`src/rtl/serial_logic_unit.sv`:
```
// Bit-serial AND/OR/XOR/NOR unit: captures two operands on start, evaluates one bit
// per clock LSB first, and hands the WIDTH-bit result off through a valid/ack handshake.
//
//  state | meaning
//  IDLE  | ready for a new operation; start captures operands and op code
//  RUN   | one result bit produced per edge; WIDTH edges in total
//  DONE  | result_valid held until result_ack
module serial_logic_unit #(
    parameter int WIDTH = 32,
    parameter int CNT_W = 5
) (
    input  logic             clock,
    input  logic             reset,
    input  logic             start,
    input  logic [1:0]       ctrl_op,
    input  logic [WIDTH-1:0] data_A,
    input  logic [WIDTH-1:0] data_B,
    output logic             ready,
    output logic             busy,
    output logic             result_valid,
    input  logic             result_ack,
    output logic [WIDTH-1:0] result,
    output logic             isZero
);

    typedef enum logic [1:0] {
        IDLE = 2'd0,
        RUN  = 2'd1,
        DONE = 2'd2
    } state_t;

    localparam logic [CNT_W-1:0] LAST = CNT_W'(WIDTH - 1);

    state_t           state;
    logic [WIDTH-1:0] a_reg;
    logic [WIDTH-1:0] b_reg;
    logic [1:0]       op_reg;
    logic [WIDTH-1:0] shift_reg;
    logic [CNT_W-1:0] counter;
    logic             bit_val;
    logic [WIDTH-1:0] shift_next;

    always_comb begin
        bit_val = 1'b0;
        case (op_reg)
            2'b00:   bit_val = a_reg[0] & b_reg[0];
            2'b01:   bit_val = a_reg[0] | b_reg[0];
            2'b10:   bit_val = a_reg[0] ^ b_reg[0];
            default: bit_val = ~(a_reg[0] | b_reg[0]);
        endcase
        shift_next = {bit_val, shift_reg[WIDTH-1:1]};
    end

    always_ff @(posedge clock) begin
        if (reset) begin
            state        <= IDLE;
            ready        <= 1'b1;
            busy         <= 1'b0;
            result_valid <= 1'b0;
            result       <= '0;
            isZero       <= 1'b1;
            counter      <= '0;
            a_reg        <= '0;
            b_reg        <= '0;
            op_reg       <= 2'b00;
            shift_reg    <= '0;
        end else begin
            case (state)
                IDLE: begin
                    if (start) begin
                        a_reg     <= data_A;
                        b_reg     <= data_B;
                        op_reg    <= ctrl_op;
                        counter   <= '0;
                        shift_reg <= '0;
                        ready     <= 1'b0;
                        busy      <= 1'b1;
                        state     <= RUN;
                    end
                end
                RUN: begin
                    a_reg     <= a_reg >> 1;
                    b_reg     <= b_reg >> 1;
                    shift_reg <= shift_next;
                    counter   <= counter + 1'b1;
                    // last bit goes straight into result, not via shift_reg
                    if (counter == LAST) begin
                        result       <= shift_next;
                        isZero       <= (shift_next == '0);
                        busy         <= 1'b0;
                        result_valid <= 1'b1;
                        state        <= DONE;
                    end
                end
                DONE: begin
                    if (result_ack) begin
                        result_valid <= 1'b0;
                        ready        <= 1'b1;
                        state        <= IDLE;
                    end
                end
                default: begin
                    ready        <= 1'b1;
                    busy         <= 1'b0;
                    result_valid <= 1'b0;
                    state        <= IDLE;
                end
            endcase
        end
    end

endmodule

```
`config.mk`:
```
export PLATFORM = asap7
export DESIGN_NAME = serial_logic_unit
export DESIGN_NICKNAME = d
export VERILOG_FILES = /design/src/rtl/serial_logic_unit.sv
export SDC_FILE = /design/constraint.sdc
export NUM_CORES = 1
export LEC_CHECK = 0
export BUFFER_PORTS_ARGS = -buffer_cell BUFx2_ASAP7_75t_R
export CAP_MARGIN = 15
export CORE_ASPECT_RATIO = 1.2
export CORE_MARGIN = 1.5
export CORE_UTILIZATION = 40
export CORNER = BC
export CTS_BUF_LIST = BUFx4_ASAP7_75t_R BUFx8_ASAP7_75t_R
export DETAILED_ROUTE_END_ITERATION = 8
export PLACE_DENSITY_LB_ADDON = 0.2
export SLEW_MARGIN = 10
export SYNTH_ARGS = -nofsm -noshare
export SYNTH_HDL_FRONTEND = slang
export SYNTH_SLANG_ARGS = --single-unit
```
`constraint.sdc`:
```
# times in ps, capacitances in fF
create_clock -name clock -period 317 [get_ports clock]
set_clock_uncertainty 10 [all_clocks]
set_input_delay 15.85 -clock clock [delete_from_list [all_inputs] [get_ports clock]]
set_output_delay 15.85 -clock clock [all_outputs]
set_load 5 [all_outputs]
```
==> metrics, run 1 <==
synthesized flop and latch total=140; per-cell routed wire length=~1.9 um; largest net degree at the start of global routing=77; GRT overflow=0; post-CTS sizing=0; Min Clock Period, post-route=between 200 and 300 ps; final estimated routing congestion in global placement=~0.53; synthesized area=between 90 and 100 um2; final hold viol count=0; Setup crit end kind=flip-flop; Cells after DPL=slightly above 800; Layout Cells excl Fill=between 1000 and 1500; Sink Count=140; Max Cap Violations=0; Seq/Total Area, Yosys=43.1%; Worst EP required=approximately 360 ps; worst-skew pair later-pin latency=58 ps; TritonCTS clock tree=built; Initial Util=between 40% and 50%; number of routed nets with antenna violations=0; Slew HR=39.3%; outcome=finished, final reports clean; GRT Util Overall=7.29%; yosys warns=1; post-synthesis cell count=roughly 630; Hold Path Depth=6; total CTS buffers=17; H-tree depth=4; worst slack, placed=about 80 ps; Chip Width=17.1 um; Rows=62; Worst Hold Margin=between 5 and 6 ps; M2 wire length=836 um; Setup Crit Path Kind=flip-flop to flip-flop; number of I/O port buffers=around 110; Slew Viols, Final=0; crit path launch type=flip-flop; leakage power=around 69 nW; final setup TNS=0 ps; Tcrit/Tclk final=roughly four fifths; library cells used by synthesis=35; Iter 0 DRT Violations=approximately 150; Die Span Y=19.9 um; HPWL after detailed placement=~1200 um; routed wl M3=just over 1000 um; DRC Markers=0; Mapped Nets=703; Setup Viol. Count Final=0; via count=around 7000; wire length on M4=124 um; n_diodes=0; clock-pin slew on the worst setup and hold paths=~13 ps; hold crit path type=primary input to flip-flop; Layout area overhead=29.4%; worst-case vdd ir drop=0.00428 V; top sig layer=M5; first-pass GRT wire length=between 3000 and 4000 um; full die area=approximately 340 um2; routed vias/inst=between 6 and 7; Avg Cell Area, Syn=0.150 um2; CTS root buf=BUFx4; worst reg-to-reg path cell count=7; Pre-antenna DRT Iters=4; share of post-route cells with drive strength above 1=around 55%; RSZ-0062 raised after global routing=no; Worst Path Arrival=approximately 300 ps; CTS Buffer Depth=2; core area=~240 um2; worst-path fanout max=30; I/O pin count=~110; maximum clock frequency=just under 4 GHz; Final WS setup=~60 ps; worst slew pin tran=between 150 and 200 ps; number of global-route vias before repair=6712; final-stage net count=993; final WL=just over 2000 um; PD cells=12700 mW/mm2
-- power by group --
| part | leakage [nW] | total [W] | internal [W] | switching, W |
|---|---|---|---|---|
| clock | 3.72 | 0.000576 | 0.000296 | 0.000280 |
| combinational | 42.6 | 0.000253 | 0.000135 | 0.000118 |
| sequential | 22.8 | 0.000723 | 0.000702 | 0.0000204 |
-- metal layers --
layer | up-vias | track usage [%]
M1 | 2891 | -
M2 | 3906 | 16.9
M3 | 301 | 14.4
M4 | 62 | 2.37
M5 | 0 | 1.86
M6 | 0 | 0
M7 | - | 0
-- layout make-up --
cell class | count | area, um2
fill | 1104 | 112
clock inverter | 12 | 1.09
timing repair buffer | 338 | 25.2
clock buffer | 20 | 3.35
sequential | 140 | 40.8
multi-input combinational | 378 | 46.4
tap | 124 | 3.62
inverter | 48 | 2.14
-- through the flow --
step / utilization [%] / total power (W) / area, um2
after floorplan: - / 0.000896 / 94.8
after global placement: 43.5 / 0.000927 / 102
after detailed placement: 43.5 / 0.000928 / 102
after CTS: 50.7 / 0.00155 / 119
after global routing: 52.2 / 0.00159 / 123
final: 52.2 / 0.00155 / 123
-- final timing paths --
path	from	endpoint	slack, ps
setup / recovery	state[1]$_SDFFE_PP0P_	b_reg[13]$_SDFFE_PP0P_	59
hold / removal	result_ack	state[1]$_SDFFE_PP0P_	5
setup reg to reg	state[1]$_SDFFE_PP0P_	b_reg[13]$_SDFFE_PP0P_	59
hold reg to reg	a_reg[16]$_SDFFE_PP0P_	a_reg[16]$_SDFFE_PP0P_	30
-- critical path: stages, from the launching register on --
cell      delay, ps
DFFHQNx1         59
INVx2            48
BUFx6f           33
OAI21x1          12
BUFx2            18
OA211x2          25
AOI211x1         11
BUFx2            16
-- timing repair --
action | in CTS | in global routing
endpoints found under the hold margin | 70 | 33
hold buffers | 171 | 49
setup buffers | 0 | 0
-- cell families after synthesis --
kind of cell	share of synthesized area, %
AOI/OAI and AO/OA	38.8
DFF	43.1
buffers and inverters	8.06
and+or+nand+nor	9.77
xor gates and xnor gates	0.169
adders and majority gates	0.138
-- synth_stat cells --
library cell  number  area (um2)
AND2x2            36        3.15
AND3x1             3       0.262
AND4x1             5       0.510
AND5x1             3       0.350
AO21x1             7       0.612
AO221x1            1       0.146
AO22x1             2       0.262
AO31x2             1       0.233
AO32x1             2       0.233
AOI211x1          64        11.2
AOI21x1            4       0.467
BUFx2             49        3.57
BUFx3             10       0.875
BUFx4              2       0.204
BUFx4f             1       0.117
BUFx6f             5       0.729
DFFHQNx1         140        40.8
INVx1             46        2.01
INVx2              1      0.0583
INVx3              1      0.0729
MAJx2              1       0.131
NAND2x1           37        3.24
NAND3x1            1       0.160
NOR2x1             2       0.175
NOR3x1             1       0.160
NOR3x2             1       0.292
OA211x2           96        11.2
OA21x2             7       0.714
OAI21x1           63        7.35
OAI22x1           30        4.37
OR2x2              1      0.0875
OR3x1              5       0.437
OR4x1              2       0.204
OR5x1              2       0.233
XOR2x2             1       0.160
-- placed cells by master (no fill, tap or decap), drive strengths merged, types with 4 or more instances in the layout --
master / count
AND2: 36
AND4: 5
AO21: 7
AOI21: 4
AOI211: 64
BUF: 358
DFFHQN: 140
INV: 60
NAND2: 37
OA21: 7
OA211: 96
OAI21: 63
OAI22: 30
OR3: 5
Power figures use the tool's default switching activity.
==> inputs of run 2 (changes only) <==
--- a/config.mk
+++ b/config.mk
@@ -5,6 +5,7 @@
 export SDC_FILE = /design/constraint.sdc
 export NUM_CORES = 1
 export LEC_CHECK = 0
+export ABC_AREA = 1
 export BUFFER_PORTS_ARGS = -buffer_cell BUFx2_ASAP7_75t_R
 export CAP_MARGIN = 15
 export CORE_ASPECT_RATIO = 1.2
==> constraint.sdc (replaced) <==
# times in ps, capacitances in fF
create_clock -name clock -period 250 [get_ports clock]
set_clock_uncertainty 10 [all_clocks]
set_input_delay 12.5 -clock clock [delete_from_list [all_inputs] [get_ports clock]]
set_output_delay 12.5 -clock clock [all_outputs]
set_load 5 [all_outputs]
==> metrics, run 2 <==
Tcrit/Tclk final=92.9% (+12 points); power share of the clock group=36.0% (-1.1 points); GRT Util Overall=6.48% (-0.81 points); PD cells=15900 mW/mm2 (+26%); Initial Util=40.5% (+0.12 points); share of post-route cells with drive strength above 1=44.6% (-11 points); post-CTS sizing=0 (unchanged); Chip Width=17.5 um (+2.7%); Setup crit end kind=flip-flop; P_sw=0.000576 W (+37%); Commonest cells post-synth=DFFHQNx1, NAND2x1, AO21x1; library cells used by synthesis=25 (-29%); RSZ-0062 raised after global routing=no; CP max stage cell=DFFHQNx1; synthesized flop and latch total=140 (unchanged); DRC Markers=0 (unchanged); final setup TNS=0 ps (unchanged); M2 wire length=755 um (-9.7%); CTS root buf=BUFx4; number of global-route vias before repair=7132 (+6.3%); largest delay contributor family on the critical path=flip-flops; Max Cap Violations=0 (unchanged); Int Pwr=0.00147 W (+30%); Buf/Inv on CP=2 (-2); worst slew pin tran=158 ps (-36.1 ps); GRT overflow=0 (unchanged); Seq/Total Area, Yosys=40.4% (-2.7 points); Layout area overhead=26.8%; Min Clock Period, post-route=232 ps (-25.5 ps); wire length on M4=120 um (-3.2%); final estimated routing congestion in global placement=0.514 (-2.5%); clock-pin slew on the worst setup and hold paths=13 ps (about the same); most frequent cells in the layout=BUFx2, DFFHQNx1, NAND2x1, AO21x1, NOR2x1; worst-path fanout max=90 (+200%); Levels on crit path=6 (-1); FILL cells=1340 (+21%); worst reg-to-reg path cell count=6 (-1); Die Span Y=20.4 um (+2.8%); n_diodes=0 (unchanged); post-synth top area cell=DFFHQNx1; top post-synthesis cells by area=DFFHQNx1, AOI21x1, NAND2x1; worst slack, placed=45.2 ps (-35.2 ps); critical path cell sequence=NAND2x2, BUFx6f, NAND2x1, BUFx2, OA21x2, AOI21x1; largest net degree at the start of global routing=91 (+18%); yosys warns=1 (unchanged); final hold viol count=0 (unchanged); Final WS setup=17.7 ps (-41.5 ps); Rows=64 (+3.2%); Net Sw Frac=28.2% (+1.2 points); HPWL after detailed placement=1170 um (-4.3%); first-pass GRT wire length=3110 um (-5.1%); total CTS buffers=17 (unchanged); Worst EP required=285 ps (-72 ps); Reg area=40.8 um2 (about the same); maximum clock frequency=4.31 GHz (+11%); Iter 0 DRT Violations=99 (-35%); Slew Viols, Final=0 (unchanged); Mapped Nets=846 (+20%); area of the multi-input gates=50.8 um2 (+9.6%); routed vias/inst=5.99 (-11%); number of routed nets with antenna violations=0 (unchanged); I/O pin count=106 (unchanged); worst-skew pair later-pin latency=58 ps (about the same); Combinational Power Share=19.0% (+2.7 points); synthesized area=101 um2 (+6.7%); Top FF cell, synth=DFFHQNx1; CTS Buffer Depth=2 (unchanged); sequential share of power=45.0% (-1.6 points); crit path launch type=flip-flop; post-synthesis cell count=776 (+23%); worst-case vdd ir drop=0.00569 V (+33%); Slew HR=50.6% (+11 points); final WL=1850 um (-8.9%); hold crit path type=primary input to flip-flop; Hold Path Depth=6 (unchanged); most common cell in the netlist=DFFHQNx1; Pre-antenna DRT Iters=4 (unchanged); Slowest Stage Delay on Critical Path=54 ps (-6 ps); Setup Crit Path Kind=flip-flop to flip-flop; TritonCTS clock tree=built; number of I/O port buffers=105 (unchanged); post-synth top area share=40.4% (-2.7 points); leakage power=75.0 nW (+8.4%); commonest non-fill, non-tap cell in the layout=BUFx2; final-stage net count=1138 (+15%); H-tree depth=4 (unchanged); routed wl M3=910 um (-9.6%); core area=250 um2 (+6.4%); outcome=finished, final reports clean; Avg Cell Area, Syn=0.130 um2 (-13%); Worst Path Arrival=267 ps (-30 ps); Sink Count=140 (unchanged); full die area=358 um2 (+5.6%); per-cell routed wire length=1.53 um (-20%); share of flip-flops with an asynchronous set or reset=0% (unchanged); Setup Viol. Count Final=0 (unchanged); via count=7247 (+1.2%)
==> run 2: changes by cell type in the layout (fill, tap and decap cells not counted), moves of 57 or more <==
cell,change
NAND2x1,+57
NOR2x1,+81
AOI211x1,-64
OA211x2,-95
AOI21x1,+67
OA21x2,+66
AO21x1,+84
==> run 2: per-layer routing <==
layer  up-vias  GRT usage (%)  part of all wire (%)
M3         245           13.2                    49
M5           3           2.12                   3.4
M4          56           2.21                   6.5
M7           -              0                     0
M6           2              0                     0
M2        3838           14.0                    41
M1        3103              -                     -
==> run 2: final cells by class <==
cell class / count / area share (%)
tap: 128 / 2.91
sequential: 140 / 31.8
multi-input combinational: 498 / 39.6
clock buffer: 20 / 2.61
clock inverter: 12 / 1.00
inverter: 82 / 2.85
timing repair buffer: 329 / 19.2
==> run 2: worst register-to-register path, stage delays in order, from the launching register on <==
cell and delay, ps:
DFFHQNx1 54, NAND2x2 29, BUFx6f 35, NAND2x1 53
BUFx2 18, OA21x2 12, AOI21x1 9
==> run 2: timing repair <==
item,in CTS,in global routing
endpoints found under the hold margin,97,5
hold buffers,200,11
setup buffers,0,0
==> run 2: per-stage QoR <==
stage	hold WS, ps	total power (W)	util, %	cells	cell area, um2
after CTS	-27.8	0.00205	51.0	1198	128
final	1.95	0.00205	51.3	1209	128
after floorplan	8.07	0.00122	-	776	101
after global placement	20.0	0.00125	43.3	966	108
after detailed placement	19.9	0.00125	43.3	966	108
after global routing	0.902	0.00210	51.3	1209	128
==> run 2: power by group through the flow <==
stage	registers, W	clock network [W]	logic, W
after floorplan	0.000943	0	0.000280
after global placement	0.000947	0	0.000305
after detailed placement	0.000946	0	0.000306
after CTS	0.000921	0.000749	0.000383
after global routing	0.000922	0.000772	0.000406
final	0.000920	0.000737	0.000388
==> run 2: kinds of logic (layout without fill, tap and decap cells) <==
kind of cell           count (synthesis)  count (layout)  synth area share [%]
AOI/OAI and AO/OA                    282             282                  29.6
and+or+nand+nor                      216             216                  20.6
DFF                                  140             140                  40.4
buffers and inverters                138             443                  9.42
==> run 2: worst paths after layout <==
check / from / endpoint / slack [ps]
worst min-delay path: result_ack / ready$_SDFFE_PP1P_ / 2
worst min register to register: result_valid$_SDFFE_PP0P_ / result_valid$_SDFFE_PP0P_ / 26
worst max register to register: state[1]$_SDFFE_PP0P_ / a_reg[20]$_SDFFE_PP0P_ / 18
worst max-delay path: state[1]$_SDFFE_PP0P_ / a_reg[20]$_SDFFE_PP0P_ / 18
==> inputs of run 3 (changes only) <==
--- a/config.mk
+++ b/config.mk
@@ -15,6 +15,7 @@
 export CTS_BUF_LIST = BUFx4_ASAP7_75t_R BUFx8_ASAP7_75t_R
 export DETAILED_ROUTE_END_ITERATION = 8
 export PLACE_DENSITY_LB_ADDON = 0.2
+export SETUP_SLACK_MARGIN = 20.0
 export SLEW_MARGIN = 10
 export SYNTH_ARGS = -nofsm -noshare
 export SYNTH_HDL_FRONTEND = slang
==> metrics, run 3 (synthesis gave the netlist of run 2 again) <==
crit path launch type=flip-flop; Setup Crit Path Kind=flip-flop to flip-flop; Worst Path Arrival=251 ps (-15 ps); Sink Count=140 (unchanged); largest net degree at the start of global routing=91 (unchanged); Combinational Power Share=18.9% (about the same); number of global-route vias before repair=7132 (unchanged); worst-path fanout max=90 (unchanged); I/O pin count=106 (unchanged); Chip Width=17.5 um (unchanged); FILL cells=1339 (-0.075%); final WL=1860 um (+0.27%); PD cells=15900 mW/mm2 (about the same); CTS root buf=BUFx4; post-CTS setup repair buffer count=0 (unchanged); Worst EP required=284 ps (about the same); M2 wire length=758 um (+0.40%); number of I/O port buffers=105 (unchanged); final hold viol count=0 (unchanged); clock-pin slew on the worst setup and hold paths=13 ps (about the same); RSZ-0062 raised after global routing=no; H-tree depth=4 (unchanged); final-stage net count=1138 (unchanged); via count=7246 (-0.014%); GRT Util Overall=6.48% (unchanged); critical path cell sequence=INVx2, NAND2x2, BUFx10, NAND2x1, BUFx2, OA21x2, AOI21x1; per-cell routed wire length=1.53 um (+0.27%); core area=250 um2 (unchanged); Layout area overhead=26.9% (about the same); worst-skew pair later-pin latency=58 ps (about the same); Net Sw Frac=28.2% (about the same); CTS Buffer Depth=2 (unchanged); Min Clock Period, post-route=217 ps (-15.2 ps); DRC Markers=0 (unchanged); maximum clock frequency=4.61 GHz (+7.0%); Int Pwr=0.00147 W (about the same); Iter 0 DRT Violations=96 (-3.0%); leakage power=75.1 nW (+0.20%); CP max stage cell=DFFHQNx1; worst slew pin tran=119 ps (-38.6 ps); Rows=64 (unchanged); final estimated routing congestion in global placement=0.514 (unchanged); Slew HR=62.7% (+12 points); full die area=358 um2 (unchanged); Slew Viols, Final=0 (unchanged); outcome=finished, final reports clean; routed wl M3=914 um (+0.44%); Initial Util=40.5% (unchanged); Reg area=40.8 um2 (about the same); worst-case vdd ir drop=0.00570 V (+0.26%); Die Span Y=20.4 um (unchanged); routed vias/inst=5.99 (about the same); Tcrit/Tclk final=86.8% (-6.1 points); worst reg-to-reg path cell count=7 (+1); commonest non-fill, non-tap cell in the layout=BUFx2; GRT overflow=0 (unchanged); Max Cap Violations=0 (unchanged); hold crit path type=primary input to flip-flop; final setup TNS=0 ps (unchanged); share of post-route cells with drive strength above 1=44.7% (+0.093 points); n_diodes=0 (unchanged); number of routed nets with antenna violations=0 (unchanged); power share of the clock group=36.1% (about the same); total CTS buffers=17 (unchanged); Setup Viol. Count Final=0 (unchanged); area of the multi-input gates=50.8 um2 (unchanged); sequential share of power=45.0% (about the same); wire length on M4=118 um (-1.7%); P_sw=0.000576 W (about the same); Hold Path Depth=6 (unchanged); Worst Hold Margin=2.40 ps (+0.447 ps); Pre-antenna DRT Iters=4 (unchanged); Slowest Stage Delay on Critical Path=47 ps (-7 ps); first-pass GRT wire length=3110 um (unchanged); TritonCTS clock tree=built; HPWL after detailed placement=1170 um (unchanged); Setup crit end kind=flip-flop; most frequent cells in the layout=BUFx2, DFFHQNx1, NAND2x1, AO21x1, NOR2x1
==> run 3: worst max-delay path: cells and delay by family (launching register included) <==
kind / cells / cell delay, ps
buf+inv: 3 / 61
compound gates: 2 / 21
simple gates: 2 / 31
flops: 1 / 47
==> run 3: cell type report <==
class	count	share of cell area, %
multi-input cells	498	39.6
well taps	128	2.91
repair buffers	329	19.2
inverters	82	2.85
clock buffers	20	2.61
flip-flops and latches	140	31.8
clock inverters	12	0.999
==> run 3: layer usage <==
| layer | part of all wire, % | global-route usage (%) |
|---|---|---|
| M2 | 41 | 14.0 |
| M3 | 49 | 13.2 |
| M4 | 6.4 | 2.21 |
| M5 | 3.3 | 2.12 |
| M6 | 0 | 0 |
| M7 | 0 | 0 |
==> run 3: timing repair <==
| item | in CTS | in global routing |
|---|---|---|
| gates resized for setup | 0 | 3 |
| hold buffers | 200 | 11 |
| hold endpoints to repair | 97 | 5 |
| setup endpoints to repair | 0 | 11 |
==> run 3: power by group through the flow <==
stage / clock (W) / sequential, W / combinational [W]
floorplan: 0 / 0.000943 / 0.000280
global route: 0.000772 / 0.000922 / 0.000406
finish: 0.000737 / 0.000920 / 0.000388
detailed placement: 0 / 0.000946 / 0.000306
CTS: 0.000749 / 0.000921 / 0.000383
global placement: 0 / 0.000947 / 0.000305
==> run 3: worst paths after layout <==
path	startpoint	end	slack, ps
max reg2reg	state[0]$_SDFFE_PP0P_	a_reg[20]$_SDFFE_PP0P_	33
max	state[0]$_SDFFE_PP0P_	a_reg[20]$_SDFFE_PP0P_	33
min reg2reg	result_valid$_SDFFE_PP0P_	result_valid$_SDFFE_PP0P_	26
min	result_ack	ready$_SDFFE_PP1P_	2
==> run 3: metrics by stage <==
step / utilization (%) / std cells / instance area (um2) / worst slack [ps] / total power [W]
2_1_floorplan: - / 776 / 101 / 75.9 / 0.00122
3_3_place_gp: 43.3 / 966 / 108 / 47.6 / 0.00125
3_5_place_dp: 43.3 / 966 / 108 / 45.2 / 0.00125
4_1_cts: 51.0 / 1198 / 128 / 31.3 / 0.00205
5_1_grt: 51.3 / 1209 / 128 / 25.1 / 0.00210
6_report: 51.3 / 1209 / 128 / 33.0 / 0.00205
